`config.mk`:
```
export PLATFORM = ihp-sg13g2
export DESIGN_NAME = cam_pad
export DESIGN_NICKNAME = d
export VERILOG_FILES = /design/src/rtl/cam_pad.sv
export SDC_FILE = /design/constraint.sdc
export NUM_CORES = 1
export LEC_CHECK = 0
export BUFFER_PORTS_ARGS = -buffer_cell sg13g2_buf_1
export CAP_MARGIN = 20
export CORE_MARGIN = 20
export CORE_UTILIZATION = 50
export CTS_BUF_LIST = sg13g2_buf_8
export DETAILED_ROUTE_END_ITERATION = 16
export GPL_ROUTABILITY_DRIVEN = 0
export PLACE_DENSITY = 0.69
export REMOVE_ABC_BUFFERS = 1
export SYNTH_ARGS = -nofsm -noshare
export SYNTH_HDL_FRONTEND = slang
export SYNTH_HIERARCHICAL = 1
export SYNTH_SLANG_ARGS = --single-unit
```
`constraint.sdc`:
```
create_clock -name in_pclk -period 7 [get_ports in_pclk]
set_clock_uncertainty 0.2 [all_clocks]
set_input_delay 0.35 -clock in_pclk [delete_from_list [all_inputs] [get_ports in_pclk]]
set_output_delay 0.35 -clock in_pclk [all_outputs]
set_load 0.01 [all_outputs]
```
`src/rtl/cam_pad.sv`:
```
// cam_pad: re-embeds a cropped window into a full FRAME_W x FRAME_H raster with a constant border.
// Outputs registered; first raster pixel 2 cycles after start of frame; raster stalls in-window on an empty FIFO.

module cam_pad_fifo #(
   parameter int W     = 30,
   parameter int DEPTH = 16
) (
   input  logic         clk_i,
   input  logic         rst_i,
   input  logic         wr_vld_i,
   input  logic [W-1:0] wr_dat_i,
   input  logic         rd_i,
   output logic [W-1:0] rd_dat_o,
   output logic         empty_o,
   output logic         drop_o
);
   localparam int AW = $clog2(DEPTH);
   localparam logic [AW:0] FULL_CNT = (AW+1)'(DEPTH);

   logic [W-1:0]  mem_q [DEPTH];
   logic [AW-1:0] wptr_q, rptr_q;
   logic [AW:0]   cnt_q;
   logic          do_rd, do_wr;

   assign do_rd    = rd_i && (cnt_q != '0);
   // A full FIFO still accepts a write when a read frees a slot in the same cycle.
   assign do_wr    = wr_vld_i && ((cnt_q != FULL_CNT) || do_rd);
   assign drop_o   = wr_vld_i && !do_wr;
   assign empty_o  = (cnt_q == '0);
   assign rd_dat_o = mem_q[rptr_q];

   always_ff @(posedge clk_i) begin
      if (rst_i) begin
         wptr_q <= '0;
         rptr_q <= '0;
         cnt_q  <= '0;
      end else begin
         if (do_wr) wptr_q <= wptr_q + 1'b1;
         if (do_rd) rptr_q <= rptr_q + 1'b1;
         cnt_q <= cnt_q + {{AW{1'b0}}, do_wr} - {{AW{1'b0}}, do_rd};
      end
   end

   always_ff @(posedge clk_i) begin
      if (do_wr) mem_q[wptr_q] <= wr_dat_i;
   end
endmodule

module cam_pad #(
   parameter int P_DEPTH    = 10,
   parameter int FRAME_W    = 16,
   parameter int FRAME_H    = 8,
   parameter int X_START    = 0,
   parameter int X_WIN      = 8,
   parameter int Y_START    = 0,
   parameter int Y_WIN      = 4,
   parameter int H_GAP      = 4,
   parameter int FILL       = 0,
   parameter int FIFO_DEPTH = 16
) (
   input  logic               in_pclk,
   input  logic               in_rst,
   input  logic [10:0]        in_x,
   input  logic [10:0]        in_y,
   input  logic               in_valid,
   input  logic [P_DEPTH-1:0] in_data_00,
   input  logic [P_DEPTH-1:0] in_data_01,
   input  logic [P_DEPTH-1:0] in_data_10,
   output logic [10:0]        out_x,
   output logic [10:0]        out_y,
   output logic               out_valid,
   output logic               out_hs,
   output logic [P_DEPTH-1:0] out_data_00,
   output logic [P_DEPTH-1:0] out_data_01,
   output logic [P_DEPTH-1:0] out_data_10,
   output logic               out_ovf,
   output logic               out_sof_err
);
   localparam int DW = 3 * P_DEPTH;
   localparam int GW = (H_GAP > 1) ? $clog2(H_GAP) : 1;
   localparam logic [10:0] XS    = 11'(X_START);
   localparam logic [10:0] YS    = 11'(Y_START);
   localparam logic [10:0] XW    = 11'(X_WIN);
   localparam logic [10:0] YW    = 11'(Y_WIN);
   localparam logic [10:0] XLAST = 11'(FRAME_W - 1);
   localparam logic [10:0] YLAST = 11'(FRAME_H - 1);
   localparam logic [GW-1:0] GLAST = GW'((H_GAP > 0) ? H_GAP - 1 : 0);
   localparam logic [P_DEPTH-1:0] FILL_V = P_DEPTH'(FILL);

   typedef enum logic [1:0] {S_IDLE, S_LINE, S_GAP} state_t;

   state_t        state_q, state_d;
   logic [10:0]   rx_q, rx_d, ry_q, ry_d;
   logic [GW-1:0] gap_q, gap_d;
   logic [10:0]   x_q, x_d, y_q, y_d;
   logic          vld_q, vld_d, hs_q, hs_d;
   logic [DW-1:0] dat_q, dat_d;
   logic          ovf_q, ovf_d, sof_err_q, sof_err_d;

   logic          win_px, sof_px, in_win, fifo_rd, fifo_empty, fifo_drop;
   logic [DW-1:0] fifo_rdat;

   assign win_px = in_valid && (in_x < XW) && (in_y < YW);
   assign sof_px = in_valid && (in_x == '0) && (in_y == '0);
   // Offset subtraction wraps for positions left of / above the window, so one compare covers both bounds.
   assign in_win = ((rx_q - XS) < XW) && ((ry_q - YS) < YW);

   cam_pad_fifo #(.W(DW), .DEPTH(FIFO_DEPTH)) u_fifo (
      .clk_i    (in_pclk),
      .rst_i    (in_rst),
      .wr_vld_i (win_px),
      .wr_dat_i ({in_data_00, in_data_01, in_data_10}),
      .rd_i     (fifo_rd),
      .rd_dat_o (fifo_rdat),
      .empty_o  (fifo_empty),
      .drop_o   (fifo_drop)
   );

   always_comb begin
      state_d   = state_q;
      rx_d      = rx_q;
      ry_d      = ry_q;
      gap_d     = gap_q;
      x_d       = x_q;
      y_d       = y_q;
      dat_d     = dat_q;
      vld_d     = 1'b0;
      hs_d      = 1'b0;
      fifo_rd   = 1'b0;
      ovf_d     = ovf_q | fifo_drop;
      sof_err_d = sof_err_q | (sof_px && (state_q != S_IDLE));
      case (state_q)
         S_IDLE: begin
            if (sof_px) begin
               state_d = S_LINE;
               rx_d    = '0;
               ry_d    = '0;
            end
         end
         S_LINE: begin
            hs_d = 1'b1;
            if (in_win) begin
               if (!fifo_empty) begin
                  fifo_rd = 1'b1;
                  vld_d   = 1'b1;
                  dat_d   = fifo_rdat;
               end
            end else begin
               vld_d = 1'b1;
               dat_d = {3{FILL_V}};
            end
            if (vld_d) begin
               x_d = rx_q;
               y_d = ry_q;
               if (rx_q == XLAST) begin
                  rx_d = '0;
                  if (ry_q == YLAST) begin
                     state_d = S_IDLE;
                  end else begin
                     ry_d    = ry_q + 11'd1;
                     gap_d   = '0;
                     state_d = (H_GAP == 0) ? S_LINE : S_GAP;
                  end
               end else begin
                  rx_d = rx_q + 11'd1;
               end
            end
         end
         S_GAP: begin
            if (gap_q == GLAST) state_d = S_LINE;
            else                gap_d   = gap_q + 1'b1;
         end
         default: state_d = S_IDLE;
      endcase
   end

   always_ff @(posedge in_pclk) begin
      if (in_rst) begin
         state_q   <= S_IDLE;
         rx_q      <= '0;
         ry_q      <= '0;
         gap_q     <= '0;
         x_q       <= '0;
         y_q       <= '0;
         vld_q     <= 1'b0;
         hs_q      <= 1'b0;
         dat_q     <= '0;
         ovf_q     <= 1'b0;
         sof_err_q <= 1'b0;
      end else begin
         state_q   <= state_d;
         rx_q      <= rx_d;
         ry_q      <= ry_d;
         gap_q     <= gap_d;
         x_q       <= x_d;
         y_q       <= y_d;
         vld_q     <= vld_d;
         hs_q      <= hs_d;
         dat_q     <= dat_d;
         ovf_q     <= ovf_d;
         sof_err_q <= sof_err_d;
      end
   end

   assign out_x       = x_q;
   assign out_y       = y_q;
   assign out_valid   = vld_q;
   assign out_hs      = hs_q;
   assign out_data_00 = dat_q[DW-1 -: P_DEPTH];
   assign out_data_01 = dat_q[P_DEPTH +: P_DEPTH];
   assign out_data_10 = dat_q[P_DEPTH-1:0];
   assign out_ovf     = ovf_q;
   assign out_sof_err = sof_err_q;
endmodule
```
## After elaboration in Yosys (flattened, before gate mapping)

Memory sizes are Yosys's and may differ from the RTL's. A register that Yosys moved wholly into a read port is not among the register bits.
Cells that the tools add are included.

- RAM bits: 480
- Word-level logic and storage cells: 99
- Latch bits: 0
- ROM bits: 0
- Memories: 1
- Register bits after elaboration: 95
- Bits of input ports: 55
- Output and inout port bits: 56

- Mux-type cells: 31
- Reductions and logical operators: 26
- Div/mod/pow operators: 0
- Bitwise operators: 3
- Magnitude comparators: 4
- Shifts and indexed selects: 0
- Add/subtract/negate cells: 7
- Multiply operators: 0
- Equality and inequality tests: 13

Memory list:

| name | depth | bits a word | read ports | clocked after Yosys merged registers in | write ports | RTL line | text |
|---|---|---|---|---|---|---|---|
| u_fifo.mem_q | 16 | 30 | 1 | 1 | 1 | 20 | `logic [W-1:0] mem_q [DEPTH];` |

Operators with widths:

| operator | number |
|---|---|
| 2-to-1 mux 11 bit | 6 |
| 2-to-1 mux 30 bit | 2 |
| case mux 11 bit (2 select lines) | 2 |
| adder 11 x 1 -> 11 bit, second input constant | 2 |
| logical NOT 11 bit | 2 |
| less-than comparator 11 x 3 -> 1 bit, second input constant | 2 |
| less-than comparator 11 x 4 -> 1 bit, second input constant | 2 |
| 2-to-1 mux 2 bit | 9 |
| != test 2 bit, second input constant | 7 |
| == test 11 x 3 -> 1 bit, second input constant | 1 |
| == test 11 x 4 -> 1 bit, second input constant | 1 |
| AND reduction 5 bit | 2 |
| logical AND 1 bit | 9 |
| adder 4 x 1 -> 4 bit, second input constant | 2 |
| 2-to-1 mux 1 bit | 8 |
| 2-to-1 mux 4 bit | 2 |
| case mux 2 bit (3 select lines) | 1 |
| nonzero test 2 bit | 3 |
| adder 5 x 1 -> 5 bit | 1 |
| logical NOT 5 bit | 1 |
| != test 5 bit, second input constant | 1 |
| nonzero test 5 bit | 1 |
| subtractor 5 x 1 -> 5 bit | 1 |
| == test 2 bit, second input constant | 2 |
| other kinds (12) | 14 |

## Depth between registers and ports, before layout

Gate-level depths: netlist (run 1).

- Word-level depth: 10
- Gate-level depth with buffers: 16
- Mapped depth without buffers: 8

## Hierarchy

The synthesis (run 1) kept the hierarchy.

By module, submodules not included:

| module | cells an instance | sequential area each (µm²) | instances | area an instance (µm²) |
|---|---|---|---|---|
| cam_pad_fifo | 1,476 | 24,347.4 | 1 | 42,668.8 |
| cam_pad | 397 | 4,017.1 | 1 | 7,004.1 |

## Worst setup path before layout (run 1)

OpenSTA, ideal clock, no wires.

- Kind: register -> register
- Start: register u_fifo.cnt_q[3]
- End: memory u_fifo.mem_q[0][29]
- Data arrival time: 1.896 ns
- Data required time: 6.677 ns
- Stages on the path, launching flop included: 17
- Path buffers: 8
- Path slack: 4.781 ns
- Library setup time: 0.123 ns
- Cells stage by stage: dfrbpq_1 -> buf_16 -> or4_1 -> buf_4 -> nor2_1 -> nor4_1 -> and2_1 -> buf_1 -> buf_1 -> buf_8 -> nand2b_1 -> o21ai_1 -> buf_8 -> nand2b_2 -> buf_8 -> buf_16 -> mux2_2

- Word-level cells in the longest chain between the ends: 9

Ends and longest elaborated chain:

| what | RTL line | text |
|---|---|---|
| from (decl) | 22 | `logic [AW:0] cnt_q;` |
| from (signal assigned) | 40 | `cnt_q <= cnt_q + {{AW{1'b0}}, do_wr} - {{AW{1'b0}}, do_rd};` |
| logical NOT 5 bit | 29 | `assign empty_o = (cnt_q == '0);` |
| via fifo_empty | 100 | `logic win_px, sof_px, in_win, fifo_rd, fifo_empty, fifo_drop;` |
| 2-to-1 mux 1 bit | 143 | `if (!fifo_empty) begin` |
| 2-to-1 mux 1 bit | 142 | `if (in_win) begin` |
| 2-to-1 mux 1 bit | 132 | `case (state_q)` |
| via fifo_rd | 100 |  |
| logical AND 1 bit | 25 | `assign do_rd = rd_i && (cnt_q != '0);` |
| logical OR 1 bit | 27 | `assign do_wr = wr_vld_i && ((cnt_q != FULL_CNT) \|\| do_rd);` |
| logical AND 1 bit | 27 |  |
| 2-to-1 mux 1 bit | 45 | `if (do_wr) mem_q[wptr_q] <= wr_dat_i;` |
| 2-to-1 mux 1 bit (implied by the code) | 45 |  |
| to (decl) | 20 |  |

The timed path passes the listed nets, and every way through them passes these cells.

## Worst setup path after layout (run 1)

- Start: register ry_q[7]
- End: memory u_fifo.mem_q[9][22]

- Word-level cells in the longest chain between the ends: 9

Ends and longest elaborated chain:

| what | RTL line | text |
|---|---|---|
| from (decl) | 93 | `logic [10:0] rx_q, rx_d, ry_q, ry_d;` |
| from (signal assigned) | 193 | `ry_q <= ry_d;` |
| less-than comparator 11 x 3 -> 1 bit | 106 | `assign in_win = ((rx_q - XS) < XW) && ((ry_q - YS) < YW);` |
| logical AND 1 bit | 106 |  |
| 2-to-1 mux 1 bit | 142 |  |
| 2-to-1 mux 1 bit | 132 |  |
| logical AND 1 bit | 25 |  |
| logical OR 1 bit | 27 |  |
| logical AND 1 bit | 27 |  |
| 2-to-1 mux 1 bit | 45 |  |
| 2-to-1 mux 1 bit (implied by the code) | 45 |  |

No other way between the ends.

==> results.sh, run 1 <==
export IMPL_status="finished with violations"
export IMPL_violations="max-fanout violations"
export IMPL_die_w_um=355
export IMPL_ctsResizeCount=0
export IMPL_critPathKind="register to register"
export IMPL_initial_utilization_pct=50.9
export IMPL_slew_violations=0
export IMPL_path_delay_family="simple AND/OR/NAND/NOR gates"
export IMPL_wl_metal2_mm=46.1
export IMPL_max_slew_margin_pct=60.4
export IMPL_drc=0
export IMPL_syn_to_final_growth_pct=11.8
export IMPL_drive_above_1_share_pct=4.53
export IMPL_drtIter0Drc=739
export IMPL_syn_area_mm2=0.0497
export IMPL_grt_pass1_wl_mm=133
export IMPL_rsz0062_at_grt="false"
export IMPL_finalWirelength_mm=88.0
export IMPL_hold_viol_final=0
export IMPL_hold_depth=2
export IMPL_cpMostUsedCell="buf_1"
export IMPL_seq_area_frac_synth_pct=57.1
export IMPL_synth_area_leader_cell="dfrbpq_1"
export IMPL_grt_max_degree=17
export IMPL_fanout_violations=1
export IMPL_vias=16268
export IMPL_hold_class="input port to register"
export IMPL_critPathBufInv=3
export IMPL_path_cells="nor4_1 -> and4_1 -> and2_1 -> nand2b_1 -> o21ai_1 -> nor4_1 -> buf_1 -> buf_1 -> buf_1 -> mux2_1"
export IMPL_via_per_inst=6.04
export IMPL_final_setup_tns_ns=0
export IMPL_die_h_um=355
export IMPL_clk_pin_slew_ns=0.03
export IMPL_yosysUniqueCellTypes=39
export IMPL_tapCellCount=0
export IMPL_grt_overflow=0
export IMPL_cts_inserted_buffers=90
export IMPL_io_pins=111
export IMPL_placementRows=82
export IMPL_crit_required_ns=7.06
export IMPL_cts_root_buf="buf_8"
export IMPL_worst_r2r_cell_count=10
export IMPL_layout_common_cells="dfrbpq_1 (579), tiehi (579), mux2_1 (477), buf_1 (330), mux4_1 (120)"
export IMPL_drt_pass1_iterations=5
export IMPL_synth_top_area_share_pct=57.1
export IMPL_cp_arrival_ns=3.52
export IMPL_hold_slack_ns=0.0611
export IMPL_grt_pass1_vias=17686
export IMPL_antenna_cells=0
export IMPL_wl_metal3_mm=40.7
export IMPL_cp_depth=10
export IMPL_io_buffers=110
export IMPL_max_freq_mhz=289
export IMPL_ys_ff_latch=579
export IMPL_synth_area_per_cell_um2=26.5
export IMPL_ys_warn_count=4
export IMPL_start_kind="register"
export IMPL_htree_levels=4
export IMPL_critPathMaxStageDelay_ns=0.84
export IMPL_worst_pin_slew_ns=0.992
export IMPL_timing_final_crit_share_pct=49.4
export IMPL_crit_path_end_kind="register"
export IMPL_crit_fanout=8
export IMPL_syn_instance_count=1873
export IMPL_irDropWorstVdd_uv=2410
export IMPL_dieArea_mm2=0.126
export IMPL_cp_slowest_cell="nor4_1"
export IMPL_leakage_uw=2.95
export IMPL_netlist_top_cells_area="dfrbpq_1 (57%), mux2_1 (17%), mux4_1 (9.2%), buf_8 (2.2%), buf_16 (2.1%)"
export IMPL_wl_metal4_mm=1.12
export IMPL_routed_wire_length_per_instance_um=32.7
export IMPL_clk_path_buf_depth=3
export IMPL_period_needed_ns=3.46
export IMPL_p_per_area_mw_per_mm2=116
export IMPL_fp_coreArea_mm2=0.0976
export IMPL_cts_tree="built"
export IMPL_ant_nets=0
export IMPL_hpwl_mm=65.3
export IMPL_final_nets=2741
export IMPL_cts_sinks=579
export IMPL_setup_viol=0
export IMPL_clk_latency_ns=0.38
export IMPL_antenna_found_initial=0
export IMPL_grt_usage_pct=9.01
export IMPL_max_cap_violations=0
## registers in the layout, indices dropped and copies added, names as in the netlist, named ones only
signal         flops
state_q            2
out_valid          1
u_fifo/wptr_q      4
dat_q             30
out_y             11
out_x             11
out_sof_err        1
out_ovf            1
rx_q              11
u_fifo/cnt_q       5
out_hs             1
gap_q              2
u_fifo/rptr_q      4
u_fifo/mem_q     480
ry_q              11
## layout make-up
cell class / instances / area [µm²]
Fill cell: 4832 / 42100
Sequential cell: 579 / 28400
Multi-Input combinational cell: 1064 / 17800
Tie cell: 579 / 4200
Timing Repair Buffer: 355 / 2800
Clock buffer: 97 / 2290
Inverter: 17 / 92.5
Clock inverter: 2 / 16.3
## cell families after synthesis
| family | share of synthesized area [%] |
|---|---|
| AO/OA/AOI/OAI | 3.67 |
| XOR/XNOR | 0.175 |
| buffers and inverters | 7.08 |
| flip-flops | 57.1 |
| multiplexers | 26.9 |
| other | 0.0292 |
| AND/OR/NAND/NOR | 5.03 |
## per-stage QoR
step / instance area, µm² / worst slack (ns) / std cells / power, µW / util [%]
floorplan: 50400 / 2.53 / 2239 / 4550 / -
global route: 55500 / 3.36 / 2693 / 6570 / 56.9
finish: 55500 / 3.54 / 2693 / 6420 / 56.9
global placement: 52800 / 3.62 / 2569 / 4600 / 54.1
detailed placement: 52800 / 3.54 / 2569 / 4600 / 54.1
CTS: 55500 / 3.59 / 2692 / 6440 / 56.9
## what timing repair did
item,CTS,global route
hold buffers,24,1
setup buffers,0,0
hold endpoints to repair,53,1
## worst reg2reg max path: stages (launching register included)
cell	delay, ns
dfrbpq_1	0.22
nor4_1	0.28
and4_1	0.27
and2_1	0.18
nand2b_1	0.12
o21ai_1	0.21
nor4_1	0.84
buf_1	0.33
buf_1	0.22
buf_1	0.26
mux2_1	0.22
## metal layers
layer | vias up | share of wire (%) | global-route usage, %
Metal1 | 8469 | - | -
Metal2 | 7572 | 52 | 21.5
Metal3 | 220 | 46 | 15.1
Metal4 | 7 | 1.3 | 0.0166
Metal5 | - | 0.020 | 0
## synth_stat cells
cell type and number:
a21o_1 4, a21oi_1 46, a21oi_2 2, a221oi_1 5, a22oi_1 94, and2_1 10, and3_1 4, and4_1 5
buf_1 90, buf_16 23, buf_2 21, buf_4 31, buf_8 46, dfrbpq_1 579, inv_1 17, mux2_1 477
mux2_2 7, mux4_1 120, nand2_1 89, nand2b_1 6, nand2b_2 1, nand3_1 12, nand3b_1 4, nand4_1 14
nor2_1 67, nor2b_1 12, nor2b_2 1, nor3_1 11, nor3_2 3, nor4_1 12, nor4_2 4, o21ai_1 26
or2_1 4, or3_1 7, or3_2 6, or4_1 5, tiehi 2, xnor2_1 4, xor2_1 2
## report_power, final
part / switching, µW / total, µW / internal, µW
Combinational: 73.8 / 93.3 / 19.2
Sequential: 0.0104 / 4470 / 4470
Clock: 834 / 1860 / 1020
## worst paths after layout
path | start | endpoint | slack, ns
setup / recovery | ry_q[7]$_SDFFE_PP0P_ | u_fifo/mem_q[9][22]$_DFFE_PP_ | 3.54
hold / removal | in_data_10[0] | u_fifo/mem_q[13][0]$_DFFE_PP_ | 0.06
setup reg to reg | ry_q[7]$_SDFFE_PP0P_ | u_fifo/mem_q[9][22]$_DFFE_PP_ | 3.54
hold reg to reg | out_sof_err$_SDFF_PP0_ | out_sof_err$_SDFF_PP0_ | 0.09
No activity file was read; power rests on OpenSTA's default activity.
==> run 2, diff against run 1 <==
- clock period: 7 -> 3.25 ns (I/O delays scaled with it)
==> run 2 against run 1 <==
Largest cell class unchanged. Hold slack better by 0.014 ns. Sequential share of layout area is 0.33 points lower. Critical path type unchanged. Global-route usage is 0.066 points lower. Sequential power is 120% higher. First-iteration DRC count is 5.5% lower. Via count is 0.87% higher. Fmax is 21% higher. Cell area is 0.65% higher. Final cell count is 1.1% higher. The flow still finishes with violations (max-fanout violations).
==> results.sh, run 2 (synthesis results as in run 1) <==
export IMPL_status="finished with violations"
export IMPL_violations="max-fanout violations"
export IMPL_fin_total_pwr_uw=13800
export IMPL_setup_slack_ns=0.384
export IMPL_tapCellCount=0
export IMPL_antenna_found_initial=0
export IMPL_clk_pin_slew_ns=0.03
export IMPL_drive_above_1_share_pct=5.14
export IMPL_drtIter0Drc=698
export IMPL_p_int_uw=11900
export IMPL_worst_pin_slew_ns=0.662
export IMPL_r2r_start="ry_q[7]$_SDFFE_PP0P_"
export IMPL_hold_class="input port to register"
export IMPL_p_per_area_mw_per_mm2=247
export IMPL_stdcell_area_mm2=0.0559
export IMPL_crit_fanout=8
export IMPL_top_regs="u_fifo/mem_q (480), dat_q (30)"
export IMPL_ctsResizeCount=0
export IMPL_grt_metal2_usage_pct=21.0
export IMPL_irDropWorstVdd_uv=3150
export IMPL_io_pins=111
export IMPL_dieArea_mm2=0.126
export IMPL_rrSetupSlack_ns=0.38
export IMPL_crit_required_ns=3.31
export IMPL_die_w_um=355
export IMPL_rsz0062_at_grt="false"
export IMPL_critPathKind="register to register"
export IMPL_path_delay_family="simple AND/OR/NAND/NOR gates"
export IMPL_leakage_uw=2.93
export IMPL_power_clock_fraction_pct=28.7
export IMPL_cts_tree="built"
export IMPL_busiest_layer="Metal2"
export IMPL_final_nets=2771
export IMPL_grt_max_degree=17
export IMPL_initial_utilization_pct=50.9
export IMPL_cts_inserted_buffers=90
export IMPL_ant_nets=0
export IMPL_net_switching_power_uw=1930
export IMPL_hold_path_end="rx_q[4]$_SDFFE_PP0P_"
export IMPL_via_per_inst=6.03
export IMPL_hpwl_mm=65.4
export IMPL_max_slew_margin_pct=73.6
export IMPL_critPathMaxStageDelay_ns=0.36
export IMPL_htree_levels=4
export IMPL_critPathBufInv=2
export IMPL_placed_cell_area_mm2=0.0530
export IMPL_die_h_um=355
export IMPL_start_kind="register"
export IMPL_drt_pass1_iterations=5
export IMPL_antenna_cells=0
export IMPL_p_seq_share_pct=69.8
export IMPL_layout_common_cells="dfrbpq_1 (579), tiehi (579), mux2_1 (477), buf_1 (333), mux4_1 (120)"
export IMPL_gr_usage_metal3_pct=15.1
export IMPL_cp_slowest_cell="nor4_1"
export IMPL_r2r_end="u_fifo/mem_q[9][22]$_DFFE_PP_"
export IMPL_setup_viol=0
export IMPL_fp_coreArea_mm2=0.0976
export IMPL_slew_violations=0
export IMPL_routed_wire_length_per_instance_um=32.2
export IMPL_pwr_share_comb_pct=1.5
export IMPL_worst_r2r_cell_count=9
export IMPL_grt_usage_pct=8.95
export IMPL_cts_sinks=579
export IMPL_max_cap_violations=0
export IMPL_placementRows=82
export IMPL_clk_latency_ns=0.38
export IMPL_grt_pass1_vias=17743
export IMPL_syn_to_final_growth_pct=12.5
export IMPL_path_cells="nor4_1 -> and4_1 -> and2_1 -> nand2b_1 -> o21ai_1 -> nor4_1 -> buf_1 -> buf_1 -> mux2_1"
export IMPL_cp_arrival_ns=2.92
export IMPL_min_from="in_valid"
export IMPL_hold_viol_final=0
export IMPL_drc=0
export IMPL_swShare_pct=13.9
export IMPL_grt_pass1_wl_mm=132
export IMPL_place_ws_ns=0.398
export IMPL_top_register="u_fifo/mem_q"
export IMPL_ctsHoldBuffers=34
export IMPL_grt_overflow=0
export IMPL_vias=16409
export IMPL_finalWirelength_mm=87.8
export IMPL_io_buffers=110
export IMPL_cts_root_buf="buf_8"
export IMPL_period_needed_ns=2.87
export IMPL_crit_path_end_kind="register"
export IMPL_hold_depth=5
export IMPL_max_freq_mhz=349
export IMPL_grt_use_metal4_pct=0.206
export IMPL_timing_final_crit_share_pct=88.2
export IMPL_fanout_violations=1
export IMPL_largest_reg_flops=480
export IMPL_clk_path_buf_depth=3
export IMPL_final_setup_tns_ns=0
export IMPL_postCtsSetupBuffers=0
run 2: worst max-delay path by stage:
stage                                    start  cells after the start                       endpoint
after floorplan                       register                      5          dat_q[0]$_SDFFE_PP0P_
after global placement    ry_q[7]$_SDFFE_PP0P_                      9  u_fifo/mem_q[9][22]$_DFFE_PP_
after global routing      ry_q[6]$_SDFFE_PP0P_                      9  u_fifo/mem_q[1][12]$_DFFE_PP_
after detailed placement  ry_q[7]$_SDFFE_PP0P_                      9  u_fifo/mem_q[1][27]$_DFFE_PP_
final                     ry_q[7]$_SDFFE_PP0P_                      9  u_fifo/mem_q[9][22]$_DFFE_PP_
after CTS                 ry_q[7]$_SDFFE_PP0P_                      9  u_fifo/mem_q[1][12]$_DFFE_PP_
run 2: final cells by class:
class                   count  area (µm²)
fillers                  4805       41700
repair buffers            385        3160
tie cells                 579        4200
multi-input cells        1064       17800
flip-flops and latches    579       28400
clock inverters             2        16.3
inverters                  17        92.5
clock buffers              97        2290
run 2: metal layers:
layer	wire length, µm	up-vias
Metal1	-	8559
Metal5	0	-
Metal3	40800	256
Metal2	45200	7594
Metal4	1780	0
run 2: worst min-delay path, delay by kind of cell:
kind	cells	cell delay [ns]
buf+inv	1	0.06
compound gates	1	0.09
simple gates	3	0.27
run 2: power groups by stage:
| stage | clock network (µW) | logic [µW] | registers (µW) |
|---|---|---|---|
| after detailed placement | 0 | 170 | 9730 |
| after global placement | 0 | 167 | 9730 |
| after CTS | 4020 | 196 | 9630 |
| after floorplan | 0 | 70.8 | 9730 |
| final | 3960 | 208 | 9630 |
| after global routing | 4260 | 236 | 9620 |
run 2: stage by stage:
stage	util [%]	cells	hold WS, ns
floorplan	-	2239	0.0152
global placement	54.4	2590	0.0731
detailed placement	54.4	2590	0.0835
CTS	57.3	2723	0.0314
global route	57.3	2723	0.0629
finish	57.3	2723	0.0749
==> run 3, diff against run 2 <==
- SYNTH_HIERARCHICAL: 1 -> unset
==> run 3 against run 2 <==
The flow still finishes with violations (max-fanout violations). Count of clock-buffer cells in the layout is 1 higher. Final cell count is 3.2% lower. Die area is 0.45% higher. Synthesized cell count shrank 2.7%. Largest power group unchanged. Largest cell class unchanged. Power increased by 0.20%. Critical path type unchanged. Cell area rose by 0.24%. Combinational power is essentially flat. Hold slack got worse by 0.019 ns. Core utilization barely moved. Synthesized area is 0.50% higher.
==> results.sh, run 3 <==
export IMPL_ys_warn_count=1
export IMPL_dieArea_mm2=0.127
export IMPL_drc=0
export IMPL_tapCellCount=0
export IMPL_yosys_cell_count_top_type="dfrbpq_1"
export IMPL_wl_metal2_mm=44.7
export IMPL_crit_path_end_kind="register"
export IMPL_initial_utilization_pct=51.1
export IMPL_ys_ff_latch=579
export IMPL_wl_metal3_mm=40.8
export IMPL_yosysUniqueCellTypes=38
export IMPL_finalWirelength_mm=86.2
export IMPL_clk_path_buf_depth=3
export IMPL_leakage_uw=2.93
export IMPL_htree_levels=4
export IMPL_cts_sinks=579
export IMPL_worst_pin_slew_ns=0.568
export IMPL_violations="max-fanout violations"
export IMPL_drtIter0Drc=481
export IMPL_fanout_violations=1
export IMPL_cts_root_buf="buf_8"
export IMPL_pwr_share_comb_pct=1.5
export IMPL_final_nets=2684
export IMPL_hold_class="input port to register"
export IMPL_ctsResizeCount=0
export IMPL_die_h_um=356
export IMPL_cts_tree="built"
export IMPL_largest_reg_flops=480
export IMPL_antenna_found_initial=0
export IMPL_max_freq_mhz=384
export IMPL_routed_wire_length_per_instance_um=32.7
export IMPL_via_per_inst=5.97
export IMPL_irDropWorstVdd_uv=4680
export IMPL_die_w_um=356
export IMPL_ant_nets=0
export IMPL_worst_r2r_cell_count=9
export IMPL_cp_arrival_ns=2.66
export IMPL_grt_overflow=0
export IMPL_wl_metal4_um=678
export IMPL_setup_viol=0
export IMPL_slew_violations=0
export IMPL_drive_above_1_share_pct=5.77
export IMPL_p_per_area_mw_per_mm2=247
export IMPL_synth_top_area_share_pct=56.8
export IMPL_hpwl_mm=64.2
export IMPL_setup_slack_ns=0.646
export IMPL_placed_cell_area_mm2=0.0532
export IMPL_critPathKind="register to register"
export IMPL_placementRows=82
export IMPL_top_regs="u_fifo.mem_q (480), dat_q (30)"
export IMPL_place_ws_ns=0.619
export IMPL_antenna_cells=0
export IMPL_drt_pass1_iterations=5
export IMPL_syn_instance_count=1822
export IMPL_max_cap_violations=0
export IMPL_fp_coreArea_mm2=0.0977
export IMPL_p_seq_share_pct=69.6
export IMPL_p_int_uw=11900
export IMPL_timing_final_crit_share_pct=80.1
export IMPL_clk_pin_slew_ns=0.03
export IMPL_hold_viol_final=0
export IMPL_synth_flop_cell="dfrbpq_1"
export IMPL_start_kind="register"
export IMPL_grt_max_degree=17
export IMPL_syn_to_final_growth_pct=12.2
export IMPL_rsz0062_at_grt="false"
export IMPL_top_register="u_fifo.mem_q"
export IMPL_layout_common_cells="dfrbpq_1 (579), tiehi (579), mux2_1 (482), buf_1 (305), mux4_1 (150)"
export IMPL_stdcell_area_mm2=0.0560
export IMPL_period_needed_ns=2.60
export IMPL_vias=15740
export IMPL_synth_area_leader_cell="dfrbpq_1"
export IMPL_swShare_pct=14.0
export IMPL_postCtsSetupBuffers=0
export IMPL_netlist_top_cells_area="dfrbpq_1 (57%), mux2_1 (18%), mux4_1 (11%), buf_16 (3.1%), buf_1 (2.0%)"
export IMPL_hold_depth=6
export IMPL_synth_area_per_cell_um2=27.4
export IMPL_net_switching_power_uw=1930
export IMPL_crit_fanout=8
export IMPL_grt_usage_pct=8.87
export IMPL_crit_required_ns=3.30
export IMPL_io_buffers=110
export IMPL_cts_inserted_buffers=90
export IMPL_status="finished with violations"
export IMPL_power_clock_fraction_pct=28.9
export IMPL_grt_pass1_vias=17386
export IMPL_fill_cells=4825
export IMPL_clk_latency_ns=0.37
export IMPL_io_pins=111
export IMPL_ys_top_cells_by_count="dfrbpq_1 (579), mux2_1 (482), mux4_1 (150)"
export IMPL_max_slew_margin_pct=77.3
export IMPL_grt_pass1_wl_mm=131
export IMPL_syn_area_mm2=0.0499
export IMPL_seq_area_frac_synth_pct=56.8
==> run 3: layout make-up <==
type / count / area, µm² / area share, %
tie: 579 / 4200 / 7.50
timing repair buffer: 374 / 3160 / 5.64
clock inverter: 1 / 7.26 / 0.0130
inverter: 43 / 234 / 0.418
clock buffer: 98 / 2310 / 4.12
sequential: 579 / 28400 / 50.6
multi-input combinational: 962 / 17800 / 31.7
==> run 3: per-stage QoR <==
step / instances / power, µW / setup TNS, ns / utilization [%] / hold WS (ns)
3_3_place_gp: 2503 / 9900 / 0 / 54.4 / 0.0837
2_1_floorplan: 2163 / 9800 / -153.75 / - / 0.0152
4_1_cts: 2636 / 13900 / 0 / 57.3 / 0.000205
6_report: 2636 / 13800 / 0 / 57.3 / 0.0561
5_1_grt: 2636 / 14200 / 0 / 57.3 / 0.0162
3_5_place_dp: 2503 / 9900 / 0 / 54.4 / 0.0903
==> run 3: repair_timing <==
action,in CTS,in global routing
endpoints found under the setup margin,0,0
hold buffers,34,0
hold endpoints to repair,278,0
==> run 3: path summary, 6_finish.rpt <==
path | startpoint | end | slack [ns]
max | ry_q[4]$_SDFFE_PP0P_ | u_fifo.mem_q[11][21]$_DFFE_PP_ | 0.65
min | in_x[0] | state_q[0]$_SDFFE_PP0P_ | 0.06
max reg2reg | ry_q[4]$_SDFFE_PP0P_ | u_fifo.mem_q[11][21]$_DFFE_PP_ | 0.65
min reg2reg | out_sof_err$_SDFF_PP0_ | out_sof_err$_SDFF_PP0_ | 0.10
==> run 3: kinds of logic after synthesis <==
family	after synthesis	synth area share (%)
XOR/XNOR	7	0.204
flip-flops	579	56.8
buffers and inverters	280	7.60
AO/OA/AOI/OAI	118	2.34
AND/OR/NAND/NOR	205	4.06
other	1	0.0145
multiplexers	632	29.0
==> run 3: power groups by stage <==
stage	Combinational, µW	Sequential (µW)	Clock (µW)
finish	207	9630	3990
detailed placement	170	9730	0
global route	238	9620	4300
global placement	169	9730	0
CTS	196	9630	4060
floorplan	69.5	9730	0
==> run 3: critical path: stages (launching register included) <==
cell      delay [ns]
dfrbpq_1        0.24
or4_1           0.27
nor3_2          0.14
and4_1          0.26
o21ai_1         0.20
buf_1           0.21
nor3_1          0.13
buf_1           0.27
buf_1           0.32
mux2_1          0.23
==> run 3: layer usage <==
metal / track usage [%] / part of all wire [%] / vias up
Metal3: 15.4 / 47 / 115
Metal5: 0 / 0.039 / -
Metal2: 20.6 / 52 / 7338
Metal4: 0.0199 / 0.79 / 2
Metal1: - / - / 8285
